File: config.mk
export PLATFORM = ihp-sg13g2
export DESIGN_NAME = lc2k_mc_control
export DESIGN_NICKNAME = d
export VERILOG_FILES = /design/src/rtl/lc2k_pkg.sv /design/src/rtl/lc2k_mem_watchdog.sv /design/src/rtl/lc2k_mc_control.sv
export SDC_FILE = /design/constraint.sdc
export NUM_CORES = 1
export LEC_CHECK = 0
export ABC_AREA = 0
export BUFFER_PORTS_ARGS = -buffer_cell sg13g2_buf_2
export CAP_MARGIN = 20
export CORE_AREA = 17 17 80 83
export DETAILED_ROUTE_END_ITERATION = 8
export DIE_AREA = 0 0 97 100
export PLACE_DENSITY = 0.8
export RECOVER_POWER = 25
export SYNTH_ARGS = -nofsm -noshare
export SYNTH_HDL_FRONTEND = slang
export SYNTH_SLANG_ARGS = --single-unit
export TNS_END_PERCENT = 100
File: constraint.sdc
create_clock -name clk -period 2.05 [get_ports clk]
set_input_delay 0.1025 -clock clk [delete_from_list [all_inputs] [get_ports clk]]
set_output_delay 0.1025 -clock clk [all_outputs]
set_load 0.03 [all_outputs]
File: src/rtl/lc2k_pkg.sv
// Shared encodings for the LC2K multi-cycle control sequencer: opcodes,
// FSM states and the datapath mux-select values.
package lc2k_pkg;

    localparam logic [2:0] OP_ADD  = 3'd0;
    localparam logic [2:0] OP_NOR  = 3'd1;
    localparam logic [2:0] OP_LW   = 3'd2;
    localparam logic [2:0] OP_SW   = 3'd3;
    localparam logic [2:0] OP_BEQ  = 3'd4;
    localparam logic [2:0] OP_JALR = 3'd5;
    localparam logic [2:0] OP_HALT = 3'd6;
    localparam logic [2:0] OP_NOOP = 3'd7;

    localparam logic [1:0] ALU_ADD = 2'd0;
    localparam logic [1:0] ALU_NOR = 2'd1;
    localparam logic [1:0] ALU_EQ  = 2'd2;

    localparam logic [1:0] WB_MEM = 2'd0;
    localparam logic [1:0] WB_ALU = 2'd1;
    localparam logic [1:0] WB_PC1 = 2'd2;

    localparam logic [1:0] PC_PLUS1  = 2'd0;
    localparam logic [1:0] PC_BRANCH = 2'd1;
    localparam logic [1:0] PC_REGA   = 2'd2;

    typedef enum logic [2:0] {
        IDLE,
        FETCH,
        DECODE,
        EXEC,
        MEM,
        WB,
        HALTED,
        ERROR
    } state_t;

endpackage

File: src/rtl/lc2k_mem_watchdog.sv
// Counts consecutive cycles a memory request goes unacknowledged and flags
// the cycle in which the wait would reach MEM_TIMEOUT.
module lc2k_mem_watchdog #(
    parameter int MEM_TIMEOUT = 4
) (
    input  logic clk,
    input  logic rst_n,
    input  logic waiting,
    input  logic ack,
    output logic expired
);

    localparam int W = (MEM_TIMEOUT > 0) ? $clog2(MEM_TIMEOUT + 1) : 1;
    localparam logic [W-1:0] LAST = W'(MEM_TIMEOUT - 1);

    logic [W-1:0] count;
    logic         stalled;

    assign stalled = waiting && !ack;

    // NOTE: sequential state uses non-blocking assignments so every flop
    // samples pre-edge values regardless of process ordering.
    always_ff @(posedge clk or negedge rst_n) begin
        if (!rst_n) begin
            count <= '0;
        end else if (stalled) begin
            count <= count + 1'b1;
        end else begin
            count <= '0;
        end
    end

    // An ack in the would-be expiry cycle suppresses the timeout.
    assign expired = stalled && (count == LAST);

endmodule

File: src/rtl/lc2k_mc_control.sv
// Multi-cycle FSM sequencer for the LC2K datapath with req/ack memory port.
// Optional performance counters are built when PERF_CNT_EN is defined.
module lc2k_mc_control
    import lc2k_pkg::*;
#(
    parameter int OPCODE_W    = 3,
    parameter int MEM_TIMEOUT = 0,
    parameter int CNT_W       = 32
) (
    input  logic                clk,
    input  logic                rst_n,
    input  logic                start,
    input  logic [OPCODE_W-1:0] opcode,
    input  logic                alu_eq,
    input  logic                mem_ack,
    output logic                mem_req,
    output logic                mem_we,
    output logic                mem_addr_src,
    output logic                ir_write,
    output logic                alu_srcb,
    output logic [1:0]          alu_op,
    output logic                reg_we,
    output logic                reg_dst,
    output logic [1:0]          wb_src,
    output logic                pc_write,
    output logic [1:0]          pc_src,
    output logic                retire,
    output logic                busy,
    output logic                halted,
    output logic                error,
    output logic [CNT_W-1:0]    cycle_cnt,
    output logic [CNT_W-1:0]    instr_cnt
);

    state_t     state, state_next;
    logic [2:0] op_q;
    logic [2:0] op_in;
    logic       wd_expired;

    generate
        if (OPCODE_W > 3) begin : g_wide_op
            assign op_in = (|opcode[OPCODE_W-1:3]) ? OP_NOOP : opcode[2:0];
        end else begin : g_narrow_op
            assign op_in = opcode[2:0];
        end
    endgenerate

    generate
        if (MEM_TIMEOUT > 0) begin : g_wd
            logic mem_wait;
            assign mem_wait = (state == FETCH) || (state == MEM);
            lc2k_mem_watchdog #(.MEM_TIMEOUT(MEM_TIMEOUT)) u_wd (
                .clk     (clk),
                .rst_n   (rst_n),
                .waiting (mem_wait),
                .ack     (mem_ack),
                .expired (wd_expired)
            );
        end else begin : g_no_wd
            assign wd_expired = 1'b0;
        end
    endgenerate

    always_ff @(posedge clk or negedge rst_n) begin
        if (!rst_n) begin
            state  <= IDLE;
            op_q   <= OP_NOOP;
            halted <= 1'b0;
            error  <= 1'b0;
        end else begin
            state <= state_next;
            if (state == DECODE) op_q <= op_in;
            if (state_next == HALTED) halted <= 1'b1;
            if (state_next == ERROR) error <= 1'b1;
        end
    end

    assign busy = !(state inside {IDLE, HALTED, ERROR});

    // NOTE: every output gets a default before the case so no path through
    // this block leaves a signal unassigned and infers a latch.
    always_comb begin
        state_next   = state;
        mem_req      = 1'b0;
        mem_we       = 1'b0;
        mem_addr_src = 1'b0;
        ir_write     = 1'b0;
        alu_srcb     = 1'b0;
        alu_op       = ALU_ADD;
        reg_we       = 1'b0;
        reg_dst      = 1'b0;
        wb_src       = WB_MEM;
        pc_write     = 1'b0;
        pc_src       = PC_PLUS1;
        retire       = 1'b0;

        case (state)
            IDLE: begin
                if (start) state_next = FETCH;
            end
            FETCH: begin
                mem_req = 1'b1;
                if (mem_ack) begin
                    ir_write   = 1'b1;
                    state_next = DECODE;
                end else if (wd_expired) begin
                    state_next = ERROR;
                end
            end
            DECODE: begin
                // The IR is loaded by now, so decode from the live opcode.
                case (op_in)
                    OP_HALT: begin
                        retire     = 1'b1;
                        state_next = HALTED;
                    end
                    OP_NOOP: begin
                        pc_write   = 1'b1;
                        retire     = 1'b1;
                        state_next = FETCH;
                    end
                    default: state_next = EXEC;
                endcase
            end
            EXEC: begin
                case (op_q)
                    OP_ADD: begin
                        alu_srcb   = 1'b1;
                        state_next = WB;
                    end
                    OP_NOR: begin
                        alu_srcb   = 1'b1;
                        alu_op     = ALU_NOR;
                        state_next = WB;
                    end
                    OP_LW, OP_SW: state_next = MEM;
                    OP_BEQ: begin
                        alu_srcb   = 1'b1;
                        alu_op     = ALU_EQ;
                        pc_write   = 1'b1;
                        pc_src     = alu_eq ? PC_BRANCH : PC_PLUS1;
                        retire     = 1'b1;
                        state_next = FETCH;
                    end
                    OP_JALR: begin
                        reg_we     = 1'b1;
                        wb_src     = WB_PC1;
                        pc_write   = 1'b1;
                        pc_src     = PC_REGA;
                        retire     = 1'b1;
                        state_next = FETCH;
                    end
                    default: state_next = FETCH;
                endcase
            end
            MEM: begin
                mem_req      = 1'b1;
                mem_addr_src = 1'b1;
                mem_we       = (op_q == OP_SW);
                if (mem_ack) begin
                    if (op_q == OP_SW) begin
                        pc_write   = 1'b1;
                        retire     = 1'b1;
                        state_next = FETCH;
                    end else begin
                        state_next = WB;
                    end
                end else if (wd_expired) begin
                    state_next = ERROR;
                end
            end
            WB: begin
                reg_we     = 1'b1;
                pc_write   = 1'b1;
                retire     = 1'b1;
                state_next = FETCH;
                if (op_q != OP_LW) begin
                    reg_dst = 1'b1;
                    wb_src  = WB_ALU;
                end
            end
            HALTED, ERROR: state_next = state;
            default: state_next = IDLE;
        endcase
    end

`ifdef PERF_CNT_EN
    logic [CNT_W-1:0] cycle_q, instr_q;

    always_ff @(posedge clk or negedge rst_n) begin
        if (!rst_n) begin
            cycle_q <= '0;
            instr_q <= '0;
        end else begin
            if (busy && !(&cycle_q)) cycle_q <= cycle_q + 1'b1;
            if (retire && !(&instr_q)) instr_q <= instr_q + 1'b1;
        end
    end

    assign cycle_cnt = cycle_q;
    assign instr_cnt = instr_q;
`else
    assign cycle_cnt = '0;
    assign instr_cnt = '0;
`endif

endmodule

==> metrics, run 1 <==
setup repair after global routing missed its margin no; DIE WIDTH 97 microns; Total Routing Usage GR 0.04914; clock transition at the registers of the reported paths 0.05 ns; source-to-sink clock delay at the later pin of the worst-skew pair 0.15 ns; reg2reg end halted; Util after Layout 0.4582; final net count 177; Worst Clk Skew roughly 0.0023 ns; core box area 0.003774 sq mm; classification of the worst-slack hold path in -> reg; Arrival @ worst endpoint 1.13 ns; # resized after CTS 0; overall die height 100 microns; WL final 3563 microns; antenna violations before repair 0; number of endpoints with negative hold slack in the final report 0; Compound-Gate Fraction of Synth Area 0.1338; Lkg Pwr about 0.13 uW; routed length on Metal2 between 1500 and 2000 microns; top library cells by usage in the layout, fill and taps aside sg13g2_tielo, sg13g2_buf_2, sg13g2_nor2_1, sg13g2_dfrbpq_1, sg13g2_o21ai_1; global-route wire length before repair 5054 microns; signed area change from the synthesized netlist to the final layout 13.86%; I/O Pins 90; sequential element share of the synthesized area 0.2581; largest family of logic cells by synthesized area buffers and inverters; sum of Metal4 wire segment lengths after detailed routing roughly 14 microns; Worst R2R Path Depth 5; starting utilization of the core area 0.4024; min setup slack post-route 0.8156 ns; share of post-route cells with drive strength above 1 0.1916; max-fanout violation count 0; CTS tree built; cell type contributing the most total cell area after synthesis sg13g2_buf_1; H-tree depth reported by CTS 1; pwr/cell area 529.2 mW/mm^2; routed wl Metal3 1657 microns; largest net degree at the start of global routing 9; worst setup path class reg -> out; most frequent standard cell in the layout excluding fill and tap cells sg13g2_tielo; Mapped Cells 140; number of DRC markers in iteration 0 29; number of non-filler instances in the completed layout around 170; clk buf depth 2; cell count of the worst hold path 2; total congestion overflow after global routing 0; multiplexer share of the synthesized area 0; crit-path max FO 5; critical path launch point type register; multi-input combinational cell area 560.7 sq um; top cells by area in the synthesized netlist sg13g2_buf_1, sg13g2_dfrbpq_1, sg13g2_nor2_1, sg13g2_a21o_1, sg13g2_o21ai_1; number of sinks on the clock net 8; area enclosed by the die boundary 0.009700 sq mm; total of max-cap violations 0; origin of the worst min-delay path opcode[2]; number of max-slew violations in the final report 0; final worst path period need 1.234 ns; average routed wire per standard cell 21.34 microns; worst ir drop on vdd 0.003418 V; share of the synthesized area in the top cell type 0.3154; mean cell area of the mapped netlist 10.85 sq um; number of warning messages in the yosys log 1; Critical Path End Type primary output; Pwr Total 915.0 uW; data required time at the worst endpoint 1.95 ns; area used by sequential logic in the layout a little under 400 sq um; dpl cells 164; headroom to the max-slew limit 0.9142; Taps Inserted 0; routability congestion estimate from global placement around 0.55; Post-route DRC 0; final period utilization 0.6021; placement row count 16; # setup viols final 0; Filler Cell Count 266; Setup WS pre-CTS 0.9874 ns; R2R Setup Slk 1.04 ns; outcome complete, no violations; Post-Syn Area 0.001519 sq mm; accumulated negative setup slack 0 ns; count of vias placed by the detailed router around 690; TritonCTS Buffers 3; post-synthesis xor/xnor area fraction 0.009558; buffers added on ports 25; final antenna-violating net count 0; startpoint of the worst register-to-register path state[1]; number of unique standard cell types used by synthesis 27; Post-CTS Setup Bufs 0; Worst Hold Path EP op_q[2]; vias per inst 4.138; hold buffer count at cts 0; n_diodes 0; 1st-pass router iterations 4; #FFs+latches synth 8; number of global-route vias before repair 752; basic-gate share of the synthesized area counting and, or, nand and nor cells 0.2258; Root Buffer sg13g2_buf_2; Fmax achieved 0.8101 GHz; sum of net half-perimeters after detailed placement 3177 microns; actual transition at the worst max-transition pin approximately 0.22 ns
critical path, cell delays in order (launching register included):
cell	delay (ns)
sg13g2_dfrbpq_1	0.21
sg13g2_buf_1	0.12
sg13g2_nor2b_2	0.09
sg13g2_nand3_1	0.18
sg13g2_nor3_2	0.13
sg13g2_nor2_1	0.08
sg13g2_o21ai_1	0.05
sg13g2_buf_2	0.14
report_power, final:
group / switching (uW) / internal (uW)
clock network: 30.8 / 28.9
registers: 45.4 / 309
logic: 339 / 162
total: 415 / 500
cell usage after synthesis:
master	instances
sg13g2_buf_2	1
sg13g2_dfrbpq_1	8
sg13g2_a22oi_1	1
sg13g2_and2_1	1
sg13g2_tielo	1
sg13g2_inv_1	3
sg13g2_nand2_1	6
sg13g2_nand2_2	1
sg13g2_nor2_1	10
sg13g2_xnor2_1	1
sg13g2_nor3_1	5
sg13g2_nor4_1	1
sg13g2_buf_1	66
sg13g2_and3_1	1
sg13g2_o21ai_1	7
sg13g2_nand2b_1	3
sg13g2_nor2b_1	2
sg13g2_nor2b_2	1
sg13g2_buf_8	2
sg13g2_a21o_1	5
sg13g2_nand3_1	4
sg13g2_nor3_2	1
sg13g2_or3_1	1
sg13g2_a221oi_1	2
sg13g2_inv_2	1
sg13g2_nand2b_2	1
sg13g2_a21oi_1	4
cell type report:
| type | count | area share |
|---|---|---|
| clock buffer | 3 | 0.01574 |
| inverter | 4 | 0.01364 |
| multi-input combinational | 58 | 0.3242 |
| sequential | 8 | 0.2267 |
| tie | 64 | 0.2686 |
| timing repair buffer | 30 | 0.1511 |
logic make-up after synthesis:
family          count (synthesis)
simple gates                   38
xor+xnor                        1
other cells                     1
compound gates                 19
flops                           8
buf+inv                        73
registers in the layout (all words and copies together) (netlist names):
register,cells
error,1
halted,1
op_q,3
state,3
how the worst max path moves through the flow:
stage | start | to | slack (ns) | cells past startpoint
2_1_floorplan | state[2] | wb_src[0] | 0.92 | 4
3_3_place_gp | state[2] | pc_write | 1.02 | 7
3_5_place_dp | state[2] | pc_write | 0.99 | 7
4_1_cts | state[2] | pc_write | 0.81 | 7
5_1_grt | state[2] | retire | 0.69 | 7
6_report | state[2] | retire | 0.82 | 7
routing by layer:
layer,vias up,GRT usage,share of wire
Metal2,305,0.1257,0.53
Metal4,0,0,0.0039
Metal5,-,0,0
Metal1,382,-,-
Metal3,4,0.07786,0.47
stage by stage:
stage,hold slack (ns),instance area (sq um)
finish,0.1117,1729
global route,0.1031,1729
CTS,0.1081,1731
detailed placement,0.2677,1704
global placement,0.2701,1704
floorplan,0.1840,1976
Power figures use the tool's default switching activity.
==> run 2: changes to the inputs <==
--- a/config.mk
+++ b/config.mk
@@ -8,10 +8,10 @@
 export ABC_AREA = 0
 export BUFFER_PORTS_ARGS = -buffer_cell sg13g2_buf_2
 export CAP_MARGIN = 20
-export CORE_AREA = 17 17 80 83
+export CORE_AREA = 17 17 81 84
 export DETAILED_ROUTE_END_ITERATION = 8
-export DIE_AREA = 0 0 97 100
-export PLACE_DENSITY = 0.8
+export DIE_AREA = 0 0 98 101
+export PLACE_DENSITY = 0.78
 export RECOVER_POWER = 25
 export SYNTH_ARGS = -nofsm -noshare
 export SYNTH_HDL_FRONTEND = slang
==> constraint.sdc (replaced) <==
create_clock -name clk -period 1.24 [get_ports clk]
set_input_delay 0.062 -clock clk [delete_from_list [all_inputs] [get_ports clk]]
set_output_delay 0.062 -clock clk [all_outputs]
set_load 0.03 [all_outputs]
==> metrics, run 2 (same netlist as run 1, synthesis figures left out) <==
hold buffer count at cts 0; min setup slack post-route a little under 0.08 ns; outcome complete, no violations; final antenna-violating net count 0; Taps Inserted 0; TritonCTS Buffers 3; Seq pwr share 0.390; Setup WS pre-CTS about 0.22 ns; # setup viols final 0; startpoint of the worst register-to-register path state[0]; routed wl Metal3 1608 microns; top library cells by usage in the layout, fill and taps aside sg13g2_tielo, sg13g2_buf_2, sg13g2_nor2_1, sg13g2_buf_1; starting utilization of the core area 0.3730; classification of the worst-slack hold path in -> reg; overall die height 101 microns; routed length on Metal2 2064 microns; signed area change from the synthesized netlist to the final layout 16.25%; routability congestion estimate from global placement ~0.55; largest net degree at the start of global routing 9; WL final 3691 microns; final net count around 180; Lkg Pwr 0.1444 uW; worst setup path class reg -> out; largest registers op_q: 3 flops, state: 3 flops; total cell area at the placement stage ~0.0017 sq mm; count of vias placed by the detailed router 687; headroom to the max-slew limit 0.9149; source-to-sink clock delay at the later pin of the worst-skew pair 0.15 ns; Util after Layout 0.4336; 1st-pass router iterations 3; origin of the worst min-delay path opcode[2]; Total Routing Usage GR 0.04904; area enclosed by the die boundary around 0.0099 sq mm; sum of net half-perimeters after detailed placement 3205 microns; CTS tree built; area used by sequential logic in the layout around 390 sq um; Combinational Power Share 0.545; critical path launch point type register; number of DRC markers in iteration 0 86; accumulated negative setup slack 0 ns; multi-input combinational cell area 564.3 sq um; final design area excluding fillers 0.001765 sq mm; number of global-route vias before repair 742; sum of Metal4 wire segment lengths after detailed routing 18 microns; part of the power in the clock network 0.065; clock transition at the registers of the reported paths around 0.040 ns; vias per inst 4.018; total of max-cap violations 0; internal portion of total power ~840 uW; Fmax achieved 0.8603 GHz; total congestion overflow after global routing 0; crit-path max FO 7; final worst path period need 1.162 ns; data required time at the worst endpoint 1.18 ns; Worst Hold Path EP op_q[2]; global-route wire length before repair 5212 microns; final period utilization 0.9374; pwr/cell area a little under 900 mW/mm^2; number of max-slew violations in the final report 0; DIE WIDTH 98 microns; H-tree depth reported by CTS 1; worst ir drop on vdd 0.007513 V; number of sinks on the clock net 8; placement row count 17; core box area 0.004072 sq mm; switching component of the power 696.7 uW; most frequent standard cell in the layout excluding fill and tap cells sg13g2_tielo; reg2reg end halted; max-fanout violation count 0; average routed wire per standard cell 21.58 microns; cell count of the worst hold path 2; buffers added on ports 25; number of endpoints with negative hold slack in the final report 0; n_diodes 0; Root Buffer sg13g2_buf_2; fraction of power spent switching nets 0.4536; Filler Cell Count between 200 and 300; Worst R2R Path Depth 5; clk buf depth 2; Critical Path End Type primary output; share of post-route cells with drive strength above 1 0.2047; R2R Setup Slk roughly 0.25 ns; Arrival @ worst endpoint 1.10 ns; antenna violations before repair 0; Worst Clk Skew 0.002593 ns; I/O Pins 90; actual transition at the worst max-transition pin 0.2135 ns; Post-route DRC 0
[run 2: stage by stage]
stage	hold slack (ns)	std cells	power [uW]
final	0.07727	171	1536
after global routing	0.07587	171	1651
after CTS	0.07942	167	1514
after detailed placement	0.2403	164	1414
after global placement	0.2381	164	1403
after floorplan	0.1435	203	1280
[run 2: how the worst max path moves through the flow]
stage,from,to,cells after the start
after CTS,state[1],retire,6
after detailed placement,state[1],retire,6
after global placement,state[1],pc_write,6
final,state[1],alu_op[0],6
after global routing,state[1],retire,6
after floorplan,state[2],wb_src[0],4
[run 2: cell type report]
class / count / area share
multi-input combinational: 58 / 0.3196
inverter: 4 / 0.01336
clock buffer: 3 / 0.01542
timing repair buffer: 34 / 0.1655
tie: 64 / 0.2631
sequential: 8 / 0.2230
[run 2: critical path: stages, from the launching register on]
cell and delay [ns]:
sg13g2_dfrbpq_2 0.23, sg13g2_nor2b_2 0.14, sg13g2_nand3_1 0.18, sg13g2_buf_1 0.11
sg13g2_buf_1 0.08, sg13g2_nor3_1 0.08, sg13g2_buf_2 0.14
[run 2: routing by layer]
metal | up-vias | share of wire | global-route usage
Metal1 | 392 | - | -
Metal2 | 287 | 0.56 | 0.1269
Metal3 | 8 | 0.44 | 0.07462
Metal4 | 0 | 0.0049 | 0
Metal5 | - | 0 | 0
[run 2: power groups by stage]
stage	clock network (uW)	logic [uW]	registers, uW
6_report	99.2	837	599
5_1_grt	113	922	616
4_1_cts	101	818	594
3_5_place_dp	0	815	599
3_3_place_gp	0	803	599
2_1_floorplan	0	671	609
[run 2: timing repair]
action / 4_1_cts / 5_1_grt
setup endpoints to repair: 0 / 2
setup buffers: 0 / 4
gates resized for setup: 0 / 3
